--- src/rtl/fetch_stage.sv ---
// Instruction fetch with req/ack memory port and IF/ID register; one-entry skid buffer absorbs a word
// returned while Decode stalls. Zero-wait memory gives one instruction per cycle; redirects flush IF/ID.
module fetch_stage #(
  parameter logic [31:0] RESET_PC = 32'h0000_0000
) (
  input  logic        clk,
  input  logic        rstN,
  input  logic        stall,
  input  logic        redirect,
  input  logic [31:0] redirectPc,
  output logic        imemReq,
  output logic [31:0] imemAddr,
  input  logic        imemAck,
  input  logic [31:0] imemData,
  output logic [31:0] instruction,
  output logic [31:0] pcPlus4,
  output logic        ifidValid
);

  typedef enum logic [1:0] {IDLE, REQ, HOLD, DRAIN} state_t;

  state_t      state, state_nxt;
  logic [31:0] pc, pc_nxt;
  logic [31:0] req_addr, req_addr_nxt;
  logic [31:0] instr_nxt, pc4_nxt;
  logic        vld_nxt;
  logic [31:0] buf_instr, buf_instr_nxt;
  logic [31:0] buf_pc4, buf_pc4_nxt;
  logic        accept;
  logic [31:0] req_pc4;
  logic [31:0] redirect_pc;
  logic        unused_low_bits;

  assign accept          = !stall || !ifidValid;
  assign req_pc4         = req_addr + 32'd4;
  assign redirect_pc     = {redirectPc[31:2], 2'b00};
  assign unused_low_bits = ^redirectPc[1:0];
  assign imemReq         = (state == REQ) || (state == DRAIN);
  assign imemAddr        = req_addr;

  always_ff @(posedge clk or negedge rstN) begin
    if (!rstN) begin
      state       <= IDLE;
      pc          <= RESET_PC;
      req_addr    <= RESET_PC;
      instruction <= '0;
      pcPlus4     <= '0;
      ifidValid   <= 1'b0;
      buf_instr   <= '0;
      buf_pc4     <= '0;
    end else begin
      state       <= state_nxt;
      pc          <= pc_nxt;
      req_addr    <= req_addr_nxt;
      instruction <= instr_nxt;
      pcPlus4     <= pc4_nxt;
      ifidValid   <= vld_nxt;
      buf_instr   <= buf_instr_nxt;
      buf_pc4     <= buf_pc4_nxt;
    end
  end

  always_comb begin
    state_nxt     = state;
    pc_nxt        = pc;
    req_addr_nxt  = req_addr;
    instr_nxt     = instruction;
    pc4_nxt       = pcPlus4;
    vld_nxt       = ifidValid;
    buf_instr_nxt = buf_instr;
    buf_pc4_nxt   = buf_pc4;
    // Whenever nothing loads, an unstalled IF/ID turns into a bubble.
    if (!stall) begin
      instr_nxt = '0;
      vld_nxt   = 1'b0;
    end
    if (redirect) begin
      instr_nxt     = '0;
      pc4_nxt       = '0;
      vld_nxt       = 1'b0;
      buf_instr_nxt = '0;
      buf_pc4_nxt   = '0;
      pc_nxt        = redirect_pc;
      // An unanswered request must be drained before the new address can go out.
      if (state == DRAIN || (state == REQ && !imemAck)) begin
        state_nxt = DRAIN;
      end else begin
        state_nxt    = REQ;
        req_addr_nxt = redirect_pc;
      end
    end else begin
      case (state)
        IDLE: begin
          state_nxt    = REQ;
          req_addr_nxt = pc;
        end
        REQ: begin
          if (imemAck) begin
            pc_nxt = req_pc4;
            if (accept) begin
              instr_nxt    = imemData;
              pc4_nxt      = req_pc4;
              vld_nxt      = 1'b1;
              req_addr_nxt = req_pc4;
            end else begin
              buf_instr_nxt = imemData;
              buf_pc4_nxt   = req_pc4;
              state_nxt     = HOLD;
            end
          end
        end
        HOLD: begin
          if (!stall) begin
            instr_nxt    = buf_instr;
            pc4_nxt      = buf_pc4;
            vld_nxt      = 1'b1;
            req_addr_nxt = pc;
            state_nxt    = REQ;
          end
        end
        DRAIN: begin
          if (imemAck) begin
            req_addr_nxt = pc;
            state_nxt    = REQ;
          end
        end
        default: state_nxt = IDLE;
      endcase
    end
  end

endmodule

--- config.mk ---
export PLATFORM = ihp-sg13g2
export DESIGN_NAME = fetch_stage
export DESIGN_NICKNAME = d
export VERILOG_FILES = /design/src/rtl/fetch_stage.sv
export SDC_FILE = /design/constraint.sdc
export NUM_CORES = 1
export LEC_CHECK = 0
export BUFFER_PORTS_ARGS = -buffer_cell sg13g2_buf_4
export CAP_MARGIN = 20
export CORE_ASPECT_RATIO = 0.7
export CORE_MARGIN = 24
export CORE_UTILIZATION = 53
export CTS_BUF_LIST = sg13g2_buf_8
export DETAILED_ROUTE_END_ITERATION = 8
export GPL_ROUTABILITY_DRIVEN = 0
export GPL_TIMING_DRIVEN = 1
export PLACE_DENSITY = 0.8
export SLEW_MARGIN = 20
export SYNTH_ARGS = -nofsm -noshare
export SYNTH_HDL_FRONTEND = slang
export SYNTH_SLANG_ARGS = --single-unit
--- constraint.sdc ---
create_clock -name clk -period 1.3 [get_ports clk]
set_input_delay 0.195 -clock clk [delete_from_list [all_inputs] [get_ports clk]]
set_output_delay 0.195 -clock clk [all_outputs]
set_load 0.01 [all_outputs]
==> flow_metrics.env, run 1 <==
export IMPL_outcome="complete, but fails checks"
export IMPL_violations="max-fanout violations, negative setup slack"
export IMPL_power_switching_mw=3.49
export IMPL_port_buffers=164
export IMPL_number_of_antenna_violations_at_the_first_check_in_global_routing=0
export IMPL_power_total_mw=16.4
export IMPL_boundaryPins=167
export IMPL_timing_final_setup_violations=11
export IMPL_cts_buffers=49
export IMPL_timing_critical_path_arrival_ps=1540
export IMPL_post_synth_top_area_cell="sg13g2_dfrbpq_1"
export IMPL_overflow=0
export IMPL_later_pin_clock_latency_in_the_skew_report_ps=310
export IMPL_pins_over_their_fanout_limit=1
export IMPL_final_nets=1571
export IMPL_first_pass_grt_wire_length_um=68800
export IMPL_end_kind="flip-flop"
export IMPL_clock_root_buffer="sg13g2_buf_8"
export IMPL_ys_top_cells_by_area="sg13g2_dfrbpq_1, sg13g2_a22oi_1, sg13g2_o21ai_1"
export IMPL_wl_per_cell_um=30.4
export IMPL_maxSlewHeadroom_pct=88.0
export IMPL_share_of_total_power_in_the_clock_network_pct=27.2
export IMPL_cts_htree_levels=5
export IMPL_post_synth_inst_count=1078
export IMPL_mappedNetlistNets=1147
export IMPL_max_cap_violations=0
export IMPL_syn_cell_area_sq_mm=0.0178
export IMPL_pwr_share_seq_pct=55.8
export IMPL_netlist_top_cells_count="sg13g2_dfrbpq_1, sg13g2_a22oi_1, sg13g2_o21ai_1"
export IMPL_metal4WireLength_um=1880
export IMPL_clock_path_buffers=3
export IMPL_die_height_um=201
export IMPL_fp_dieArea_sq_mm=0.0538
export IMPL_rsz0062_at_grt="true"
export IMPL_dr_total_vias=9685
export IMPL_worst_ir_drop_vdd_uv=15400
export IMPL_wl_metal3_um=21800
export IMPL_maximum_achievable_frequency_mhz=736
export IMPL_synth_top_flop_cell="sg13g2_dfrbpq_1"
export IMPL_worstHoldPathType="in -> reg"
export IMPL_critical_path_cell_chain="nand3_1 -> nor4_2 -> buf_8 -> buf_8 -> nand4_1 -> buf_2 -> or3_1 -> nand4_1"
export IMPL_critPathMaxStageDelay_ps=190
export IMPL_clkSinkCount=195
export IMPL_wirelength_um=45700
export IMPL_n_tap_cell=0
export IMPL_layout_worst_path_cycle_share_pct=104
export IMPL_antenna_cells=0
export IMPL_cts_tree="built"
export IMPL_fin_util_pct=73.0
export IMPL_syn_mean_instance_area_sq_um=16.5
export IMPL_vias_per_cell=6.44
export IMPL_first_pass_iters=5
export IMPL_number_of_different_library_cells_in_the_post_synthesis_netlist=31
export IMPL_holdWs_ps=59.3
export IMPL_power_leakage_nw=738
export IMPL_setup_worst_path_class="reg -> reg"
export IMPL_power_density_cell_area_mw_per_mm2=697
export IMPL_die_width_um=267
export IMPL_antenna_violating_nets_post_route=0
export IMPL_placementRows=39
export IMPL_dp_worst_setup_slack_ps=-121
export IMPL_compound_gate_portion_of_the_synthesized_area_pct=19.2
export IMPL_finalHoldViolCount=0
export IMPL_drt_iter0_drc=554
export IMPL_yosysWarningCount=1
export IMPL_cellInternalPower_mw=12.9
export IMPL_half_perimeter_wire_length_after_placement_um=35900
export IMPL_groute_usage_overall_pct=10.9
export IMPL_post_synth_and_or_nand_nor_area_fraction_pct=16.6
export IMPL_maxSlewViolCount=0
export IMPL_multiplexer_area_fraction_after_synthesis_pct=1.12
export IMPL_synth_largest_type_area_fraction_pct=53.6
export IMPL_kind_of_launch_point_of_the_worst_setup_path="flip-flop"
export IMPL_cts_hold_repair_buffers=0
export IMPL_metal2_length_um=22100
export IMPL_proportion_of_layout_cells_with_a_drive_suffix_above_1_pct=24.2
export IMPL_n_fill_cell=1391
export IMPL_synth_ff_latch_count=195
export IMPL_worst_setup_hold_path_clk_slew_ps=30
export IMPL_xor_and_xnor_fraction_of_the_mapped_netlist_area_pct=2.20
export IMPL_max_slew_worst_pin_slew_ps=301
export IMPL_critical_path_peak_fanout=7
export IMPL_drc_errors=0
export IMPL_post_route_min_period_ps=1360
export IMPL_finalClockSkew_ps=9.34
export IMPL_start_util_pct=55.3
export IMPL_worst_endpoint_required_ps=1480
export IMPL_synth_most_common_cell="sg13g2_dfrbpq_1"
export IMPL_finalWorstSetupSlack_ps=-58.2
export IMPL_cell_total_after_placement=1415
export IMPL_synth_comb_area_leader="compound AO/OA/AOI/OAI gates"
export IMPL_syn_to_final_growth_pct=32.0
export IMPL_power_combinational_fraction_pct=17.0
export IMPL_power_switching_share_pct=21.2
export IMPL_critPathSlowestCell="sg13g2_nand4_1"
export IMPL_pin_count_of_the_biggest_net_entering_global_routing=17
export IMPL_post_layout_nonfiller_instances=1503
export IMPL_grt_pass1_vias=9862
export IMPL_synth_sequential_area_ratio_pct=53.6
export IMPL_coreArea_sq_mm=0.0323
==> stage by stage <==
stage	area (sq um)	TNS, ps
2_1_floorplan	17800	0
3_3_place_gp	21900	-172
3_5_place_dp	21900	-1070
4_1_cts	23200	-41.2
5_1_grt	23500	-2660
6_report	23500	-302
==> flip-flops by register name, indices dropped and copies added, names as in the netlist <==
register	count
pc	32
pcPlus4	32
state	2
imemAddr	32
instruction	32
buf_instr	32
buf_pc4	32
ifidValid	1
==> layout by cell type (no fill, tap or decap), types with 11 or more instances in the layout <==
cell type and n:
sg13g2_a21o_1 16, sg13g2_a21oi_1 73, sg13g2_a22oi_1 122, sg13g2_and2_1 17, sg13g2_buf_1 197, sg13g2_buf_2 80
sg13g2_buf_4 181, sg13g2_buf_8 74, sg13g2_dfrbpq_1 188, sg13g2_inv_1 66, sg13g2_mux2_1 11, sg13g2_nand2_1 108
sg13g2_nand2b_1 14, sg13g2_nand3_1 43, sg13g2_nand4_1 29, sg13g2_nor2_1 35, sg13g2_nor2b_1 22, sg13g2_o21ai_1 119
sg13g2_xnor2_1 17
==> cell type report <==
cell class	count	area [sq um]	area share, %
Inverter	63	343	1.46
Multi-Input combinational cell	710	7090	30.1
Clock inverter	3	16.3	0.0694
Clock buffer	49	1160	4.91
Timing Repair Buffer	483	5370	22.8
Sequential cell	195	9570	40.6
==> worst paths after layout <==
kind	endpoint	startpoint	slack, ps	cells after the start
max	imemAddr[25]	imemAddr[10]	-60	8
min in group asynchronous	imemAddr[8]	rstN	140	1
max reg2reg	imemAddr[25]	imemAddr[10]	-60	8
min	pc[7]	redirectPc[7]	60	3
max in group asynchronous	pc[9]	rstN	670	3
min reg2reg	pcPlus4[7]	pcPlus4[7]	280	2
==> power by group through the flow <==
stage | sequential (mW) | clock [mW] | combinational (mW)
after global routing | 9.20 | 4.71 | 3.01
after floorplan | 9.25 | 0 | 1.14
after global placement | 9.19 | 0 | 2.59
final | 9.16 | 4.46 | 2.79
after detailed placement | 9.21 | 0 | 2.65
after CTS | 9.15 | 4.46 | 2.69
==> repair_timing <==
item | 4_1_cts | 5_1_grt
setup buffers | 12 | 26
pin swaps | 9 | 43
endpoints found under the setup margin | 35 | 144
resized for setup | 10 | 35
==> cell families after synthesis <==
| kind of cell | Yosys count |
|---|---|
| DFF | 195 |
| xor gates and xnor gates | 27 |
| muxes | 11 |
| buffers and inverters | 173 |
| and+or+nand+nor | 331 |
| AOI/OAI and AO/OA | 341 |
==> critical path, delay by kind of cell, from the launching register on <==
family                 cells  cell delay (ps)
DFF                        1              180
and+or+nand+nor            5              700
buffers and inverters      3              350
==> layer usage <==
metal,vias up,GRT usage (%),share of wire (%)
Metal5,-,0,0.0066
Metal4,2,0.222,4.1
Metal3,339,18.9,48
Metal2,4511,25.1,48
Metal1,4833,-,-
(Power assumes the default switching activity.)
==> run 2: changes to the inputs <==
CORE_UTILIZATION = 58   (was 53)
PLACE_DENSITY = 0.83   (was 0.8)
clock period = 1.5 ns   (was 1.3 ns; I/O delays follow)
==> run 2 against run 1 <==
Hold slack improved by 40 ps. The flow still finishes with violations (max-fanout violations, negative setup slack). Critical path depth increased by 1. Non-clock buffer count decreased by 66. Critical endpoint is now pc[18]. Clock power decreased by 13%. Sequential cell count unchanged. Wire length increased by 0.40%. Fmax decreased by 13%. Final cell count decreased by 4.4%.
==> flow_metrics.env, run 2 (synthesis gave the netlist of run 1 again) <==
export IMPL_max_cap_violations=0
export IMPL_wirelength_um=45900
export IMPL_min_from="redirectPc[7]"
export IMPL_final_nets=1505
export IMPL_worstHoldPathType="in -> reg"
export IMPL_power_density_cell_area_mw_per_mm2=625
export IMPL_drt_iter0_drc=778
export IMPL_antenna_cells=0
export IMPL_groute_usage_overall_pct=11.5
export IMPL_outcome="complete, but fails checks"
export IMPL_critical_path_cell_chain="nand4_1 -> buf_1 -> nor4_2 -> buf_2 -> buf_1 -> nand2_1 -> xnor2_1 -> buf_2 -> o21ai_1"
export IMPL_dr_total_vias=9700
export IMPL_crit_startpoint="imemAddr[5]"
export IMPL_r2r_start="imemAddr[5]"
export IMPL_metal2_length_um=22100
export IMPL_fp_dieArea_sq_mm=0.0501
export IMPL_worst_setup_hold_path_clk_slew_ps=30
export IMPL_metal4WireLength_um=2140
export IMPL_finalClockSkew_ps=8.97
export IMPL_n_tap_cell=0
export IMPL_finalWorstSetupSlack_ps=-69.7
export IMPL_die_height_um=195
export IMPL_worst_endpoint_required_ps=1670
export IMPL_proportion_of_layout_cells_with_a_drive_suffix_above_1_pct=20.3
export IMPL_seq_area_sq_mm=0.00956
export IMPL_later_pin_clock_latency_in_the_skew_report_ps=310
export IMPL_power_combinational_fraction_pct=15.8
export IMPL_post_route_min_period_ps=1570
export IMPL_share_of_total_power_in_the_clock_network_pct=27.6
export IMPL_dpl_cell_area_sq_mm=0.0211
export IMPL_wl_metal3_um=21500
export IMPL_worst_ir_drop_vdd_uv=10800
export IMPL_power_switching_mw=3.02
export IMPL_pins_over_their_fanout_limit=1
export IMPL_start_util_pct=59.3
export IMPL_boundaryPins=167
export IMPL_kind_of_launch_point_of_the_worst_setup_path="flip-flop"
export IMPL_maxSlewViolCount=0
export IMPL_first_pass_iters=5
export IMPL_cts_tree="built"
export IMPL_cellInternalPower_mw=11.1
export IMPL_violations="max-fanout violations, negative setup slack"
export IMPL_dp_worst_setup_slack_ps=-12.8
export IMPL_pwr_share_seq_pct=56.6
export IMPL_timing_final_setup_violations=24
export IMPL_maximum_achievable_frequency_mhz=637
export IMPL_final_common_cell="sg13g2_dfrbpq_1"
export IMPL_vias_per_cell=6.75
export IMPL_multi_input_area_sq_mm=0.00701
export IMPL_port_buffers=164
export IMPL_clock_path_buffers=3
export IMPL_maxSlewHeadroom_pct=83.2
export IMPL_number_of_antenna_violations_at_the_first_check_in_global_routing=0
export IMPL_antenna_violating_nets_post_route=0
export IMPL_grt_pass1_vias=9733
export IMPL_rsz0062_at_grt="true"
export IMPL_layout_cells_most_common_list="sg13g2_dfrbpq_1, sg13g2_buf_1, sg13g2_buf_4"
export IMPL_finalHoldViolCount=0
export IMPL_power_switching_share_pct=21.4
export IMPL_half_perimeter_wire_length_after_placement_um=35700
export IMPL_coreArea_sq_mm=0.0301
export IMPL_drc_errors=0
export IMPL_setup_worst_path_class="reg -> reg"
export IMPL_clock_root_buffer="sg13g2_buf_8"
export IMPL_die_width_um=258
export IMPL_timing_critical_path_max_delay_family="buffers and inverters"
export IMPL_pin_count_of_the_biggest_net_entering_global_routing=17
export IMPL_route_top_layer_used="Metal5"
export IMPL_critical_path_peak_fanout=7
export IMPL_layout_worst_path_cycle_share_pct=105
export IMPL_first_pass_grt_wire_length_um=68300
export IMPL_syn_to_final_growth_pct=26.3
export IMPL_cts_buffers=49
export IMPL_timing_critical_path_arrival_ps=1740
export IMPL_end_kind="flip-flop"
export IMPL_clkSinkCount=195
export IMPL_max_slew_worst_pin_slew_ps=420
export IMPL_power_leakage_nw=640
export IMPL_final_setup_tns_ps=-810
export IMPL_cp_buffers_inverters=4
export IMPL_critPathMaxStageDelay_ps=200
export IMPL_finalInstanceArea_sq_mm=0.0225
export IMPL_overflow=0
export IMPL_wl_per_cell_um=31.9
export IMPL_cts_htree_levels=5
export IMPL_placementRows=38
export IMPL_n_fill_cell=1294
export IMPL_critPathSlowestCell="sg13g2_dfrbpq_1"
==> run 2: cell count changes in the layout (fill, tap and decap cells not counted), sizes merged <==
cell  before  now
buf      532  466
==> run 2: worst reg2reg max path: stages (launching register included) <==
cell,delay [ps]
sg13g2_dfrbpq_1,200
sg13g2_nand4_1,200
sg13g2_buf_1,130
sg13g2_nor4_2,170
sg13g2_buf_2,170
sg13g2_buf_1,150
sg13g2_nand2_1,90
sg13g2_xnor2_1,100
sg13g2_buf_2,110
sg13g2_o21ai_1,110
==> run 2: stage by stage <==
stage | util, % | cells | hold slack (ps) | power (mW)
finish | 74.9 | 1437 | 99.7 | 14.1
global route | 74.9 | 1437 | 84.8 | 14.5
CTS | 74.0 | 1414 | 84.5 | 14.0
detailed placement | 70.1 | 1361 | 276 | 10.1
global placement | 70.0 | 1360 | 272 | 10.0
floorplan | - | 1078 | 263 | 9.00
==> run 2: layout make-up <==
cell class,instances,area share [%]
clock buffers,49,5.13
multi-input cells,710,31.1
inverters,63,1.52
repair buffers,417,19.7
clock inverters,3,0.0725
flip-flops and latches,195,42.4
==> run 2: final timing paths <==
| path | to | depth (start not counted) | slack, ps |
|---|---|---|---|
| setup / recovery | pc[18] | 9 | -70 |
| hold reg to reg | imemAddr[1] | 2 | 280 |
| min in group asynchronous | buf_pc4[17] | 2 | 220 |
| max in group asynchronous | buf_pc4[18] | 4 | 860 |
| hold / removal | pc[7] | 3 | 100 |
| setup reg to reg | pc[18] | 9 | -70 |
==> run 2: routing by layer <==
layer / up-vias / track usage [%]
Metal5: - / 0.0899
Metal4: 19 / 0
Metal3: 460 / 20.1
Metal2: 4530 / 26.5
Metal1: 4691 / -
==> run 2: power by group through the flow <==
| stage | Clock (mW) | Combinational [mW] | Sequential (mW) |
|---|---|---|---|
| 2_1_floorplan | 0 | 0.986 | 8.01 |
| 6_report | 3.88 | 2.23 | 7.97 |
| 4_1_cts | 3.88 | 2.14 | 7.96 |
| 3_5_place_dp | 0 | 2.12 | 8.02 |
| 5_1_grt | 4.07 | 2.40 | 8.00 |
| 3_3_place_gp | 0 | 2.05 | 8.00 |
==> run 2: what timing repair did <==
item / CTS / global route
resized for setup: 2 / 22
hold buffers: 0 / 0
setup endpoints to repair: 13 / 117
pin swaps: 2 / 22
setup buffers: 1 / 26
==> run 3: changes to the inputs <==
SETUP_SLACK_MARGIN = 0.15   (was not set)
==> run 3 against run 2 <==
The run ends with max-fanout violations unresolved. Die area did not move. Sequential share of layout area fell by 0.94 points. Sequential power barely moved. Sequential cell count did not move. Global-route usage rose by 0.28 points. Fmax rose by 5.4%. Count of clock-buffer cells in the layout did not move. Largest cell class unchanged.
==> flow_metrics.env, run 3 (synthesis gave the netlist of run 1 again) <==
export IMPL_final_nets=1540
export IMPL_half_perimeter_wire_length_after_placement_um=35700
export IMPL_destination_of_the_worst_register_to_register_timing_path="pcPlus4[28]"
export IMPL_metal4WireLength_um=2440
export IMPL_dr_total_vias=9929
export IMPL_n_tap_cell=0
export IMPL_wl_per_cell_um=32.5
export IMPL_kind_of_launch_point_of_the_worst_setup_path="flip-flop"
export IMPL_first_pass_iters=4
export IMPL_metal2_length_um=23300
export IMPL_first_pass_grt_wire_length_um=70000
export IMPL_setup_slack_reg_to_reg_ps=10
export IMPL_whs_path_depth=3
export IMPL_drt_iter0_drc=867
export IMPL_worstRegToRegCells=9
export IMPL_cts_tree="built"
export IMPL_layout_cells_most_common_list="sg13g2_dfrbpq_1, sg13g2_buf_1, sg13g2_buf_4"
export IMPL_pins_over_their_fanout_limit=1
export IMPL_fp_dieArea_sq_mm=0.0501
export IMPL_finalClockSkew_ps=9.89
export IMPL_finalHoldViolCount=0
export IMPL_maxSlewHeadroom_pct=87.3
export IMPL_coreArea_sq_mm=0.0301
export IMPL_proportion_of_layout_cells_with_a_drive_suffix_above_1_pct=23.7
export IMPL_start_util_pct=59.3
export IMPL_cts_htree_levels=5
export IMPL_n_fill_cell=1223
export IMPL_holdWs_ps=97.9
export IMPL_dp_worst_setup_slack_ps=-12.8
export IMPL_boundaryPins=167
export IMPL_placementRows=38
export IMPL_antenna_violating_nets_post_route=0
export IMPL_clock_path_buffers=3
export IMPL_finalWorstSetupSlack_ps=10.6
export IMPL_clock_root_buffer="sg13g2_buf_8"
export IMPL_min_delay_worst_endpoint="pc[8]"
export IMPL_clkSinkCount=195
export IMPL_layout_worst_path_cycle_share_pct=99.3
export IMPL_number_of_antenna_violations_at_the_first_check_in_global_routing=0
export IMPL_seq_area_sq_mm=0.00956
export IMPL_maximum_achievable_frequency_mhz=671
export IMPL_power_leakage_nw=625
export IMPL_power_density_cell_area_mw_per_mm2=617
export IMPL_worst_endpoint_required_ps=1670
export IMPL_cts_buffers=49
export IMPL_end_kind="flip-flop"
export IMPL_die_height_um=195
export IMPL_critical_path_peak_fanout=6
export IMPL_crit_startpoint="imemAddr[5]"
export IMPL_overflow=0
export IMPL_worst_setup_hold_path_clk_slew_ps=30
export IMPL_multi_input_area_sq_mm=0.00709
export IMPL_worstHoldPathType="in -> reg"
export IMPL_worst_ir_drop_vdd_uv=11400
export IMPL_timing_final_setup_violations=0
export IMPL_syn_to_final_growth_pct=29.2
export IMPL_pin_count_of_the_biggest_net_entering_global_routing=17
export IMPL_post_route_min_period_ps=1490
export IMPL_final_common_cell="sg13g2_dfrbpq_1"
export IMPL_fin_util_pct=76.6
export IMPL_port_buffers=164
export IMPL_antenna_cells=0
export IMPL_min_from="redirectPc[8]"
export IMPL_grt_pass1_vias=9889
export IMPL_power_total_mw=14.2
export IMPL_wirelength_um=47800
export IMPL_setup_worst_path_class="reg -> reg"
export IMPL_rsz0062_at_grt="true"
export IMPL_wl_metal3_um=21900
export IMPL_timing_critical_path_arrival_ps=1660
export IMPL_max_slew_worst_pin_slew_ps=319
export IMPL_vias_per_cell=6.75
export IMPL_max_cap_violations=0
export IMPL_groute_usage_overall_pct=11.8
export IMPL_outcome="complete, but fails checks"
export IMPL_drc_errors=0
export IMPL_maxSlewViolCount=0
export IMPL_die_width_um=258
export IMPL_r2r_start="imemAddr[5]"
export IMPL_violations="max-fanout violations"
export IMPL_later_pin_clock_latency_in_the_skew_report_ps=310
[run 3: cell types whose count changed in the layout (fill, tap and decap cells not counted), sizes merged]
cell | before | now
buf | 466 | 501
[run 3: metrics by stage]
stage	instance area [sq um]	std cells	TNS, ps
after floorplan	17800	1078	0
after global placement	21100	1360	0
after detailed placement	21100	1361	-34.9
after CTS	22600	1444	0
after global routing	23000	1472	-168
final	23000	1472	0
[run 3: worst max-delay path: stages (launching register included)]
cell and delay [ps]:
sg13g2_dfrbpq_2 190, sg13g2_nand4_1 110, sg13g2_buf_4 110, sg13g2_buf_1 90, sg13g2_buf_8 90, sg13g2_nor3_2 150
sg13g2_nand4_1 260, sg13g2_xor2_1 160, sg13g2_buf_4 110, sg13g2_o21ai_1 80
[run 3: layout make-up]
class                           instances  area share (%)
Sequential cell                       195            41.5
Multi-Input combinational cell        710            30.8
Timing Repair Buffer                  452            21.1
Clock buffer                           49            5.02
Inverter                               63            1.49
Clock inverter                          3          0.0709
[run 3: report_power, final]
part / internal [mW] / switching (mW)
Sequential: 7.72 / 0.269
Combinational: 1.01 / 1.33
Clock: 2.40 / 1.49
[run 3: routing by layer]
metal | GRT usage (%) | up-vias | part of all wire (%)
Metal1 | - | 4766 | -
Metal2 | 27.4 | 4661 | 49
Metal3 | 20.4 | 488 | 46
Metal4 | 0.0766 | 14 | 5.1
Metal5 | 0 | - | 0.29
[run 3: worst max-delay path by stage]
stage                            to  slack [ps]  cells past startpoint
floorplan                    pc[25]         160                      8
global placement    instruction[25]          80                      8
detailed placement      buf_pc4[11]         -10                      7
CTS                    imemAddr[19]         120                      8
global route            pcPlus4[28]         -30                      9
finish                  pcPlus4[28]          10                      9
[run 3: timing repair]
item	CTS	global route
resized for setup	26	66
pin swaps	24	67
setup endpoints to repair	137	150
setup buffers	31	28
hold buffers	0	0
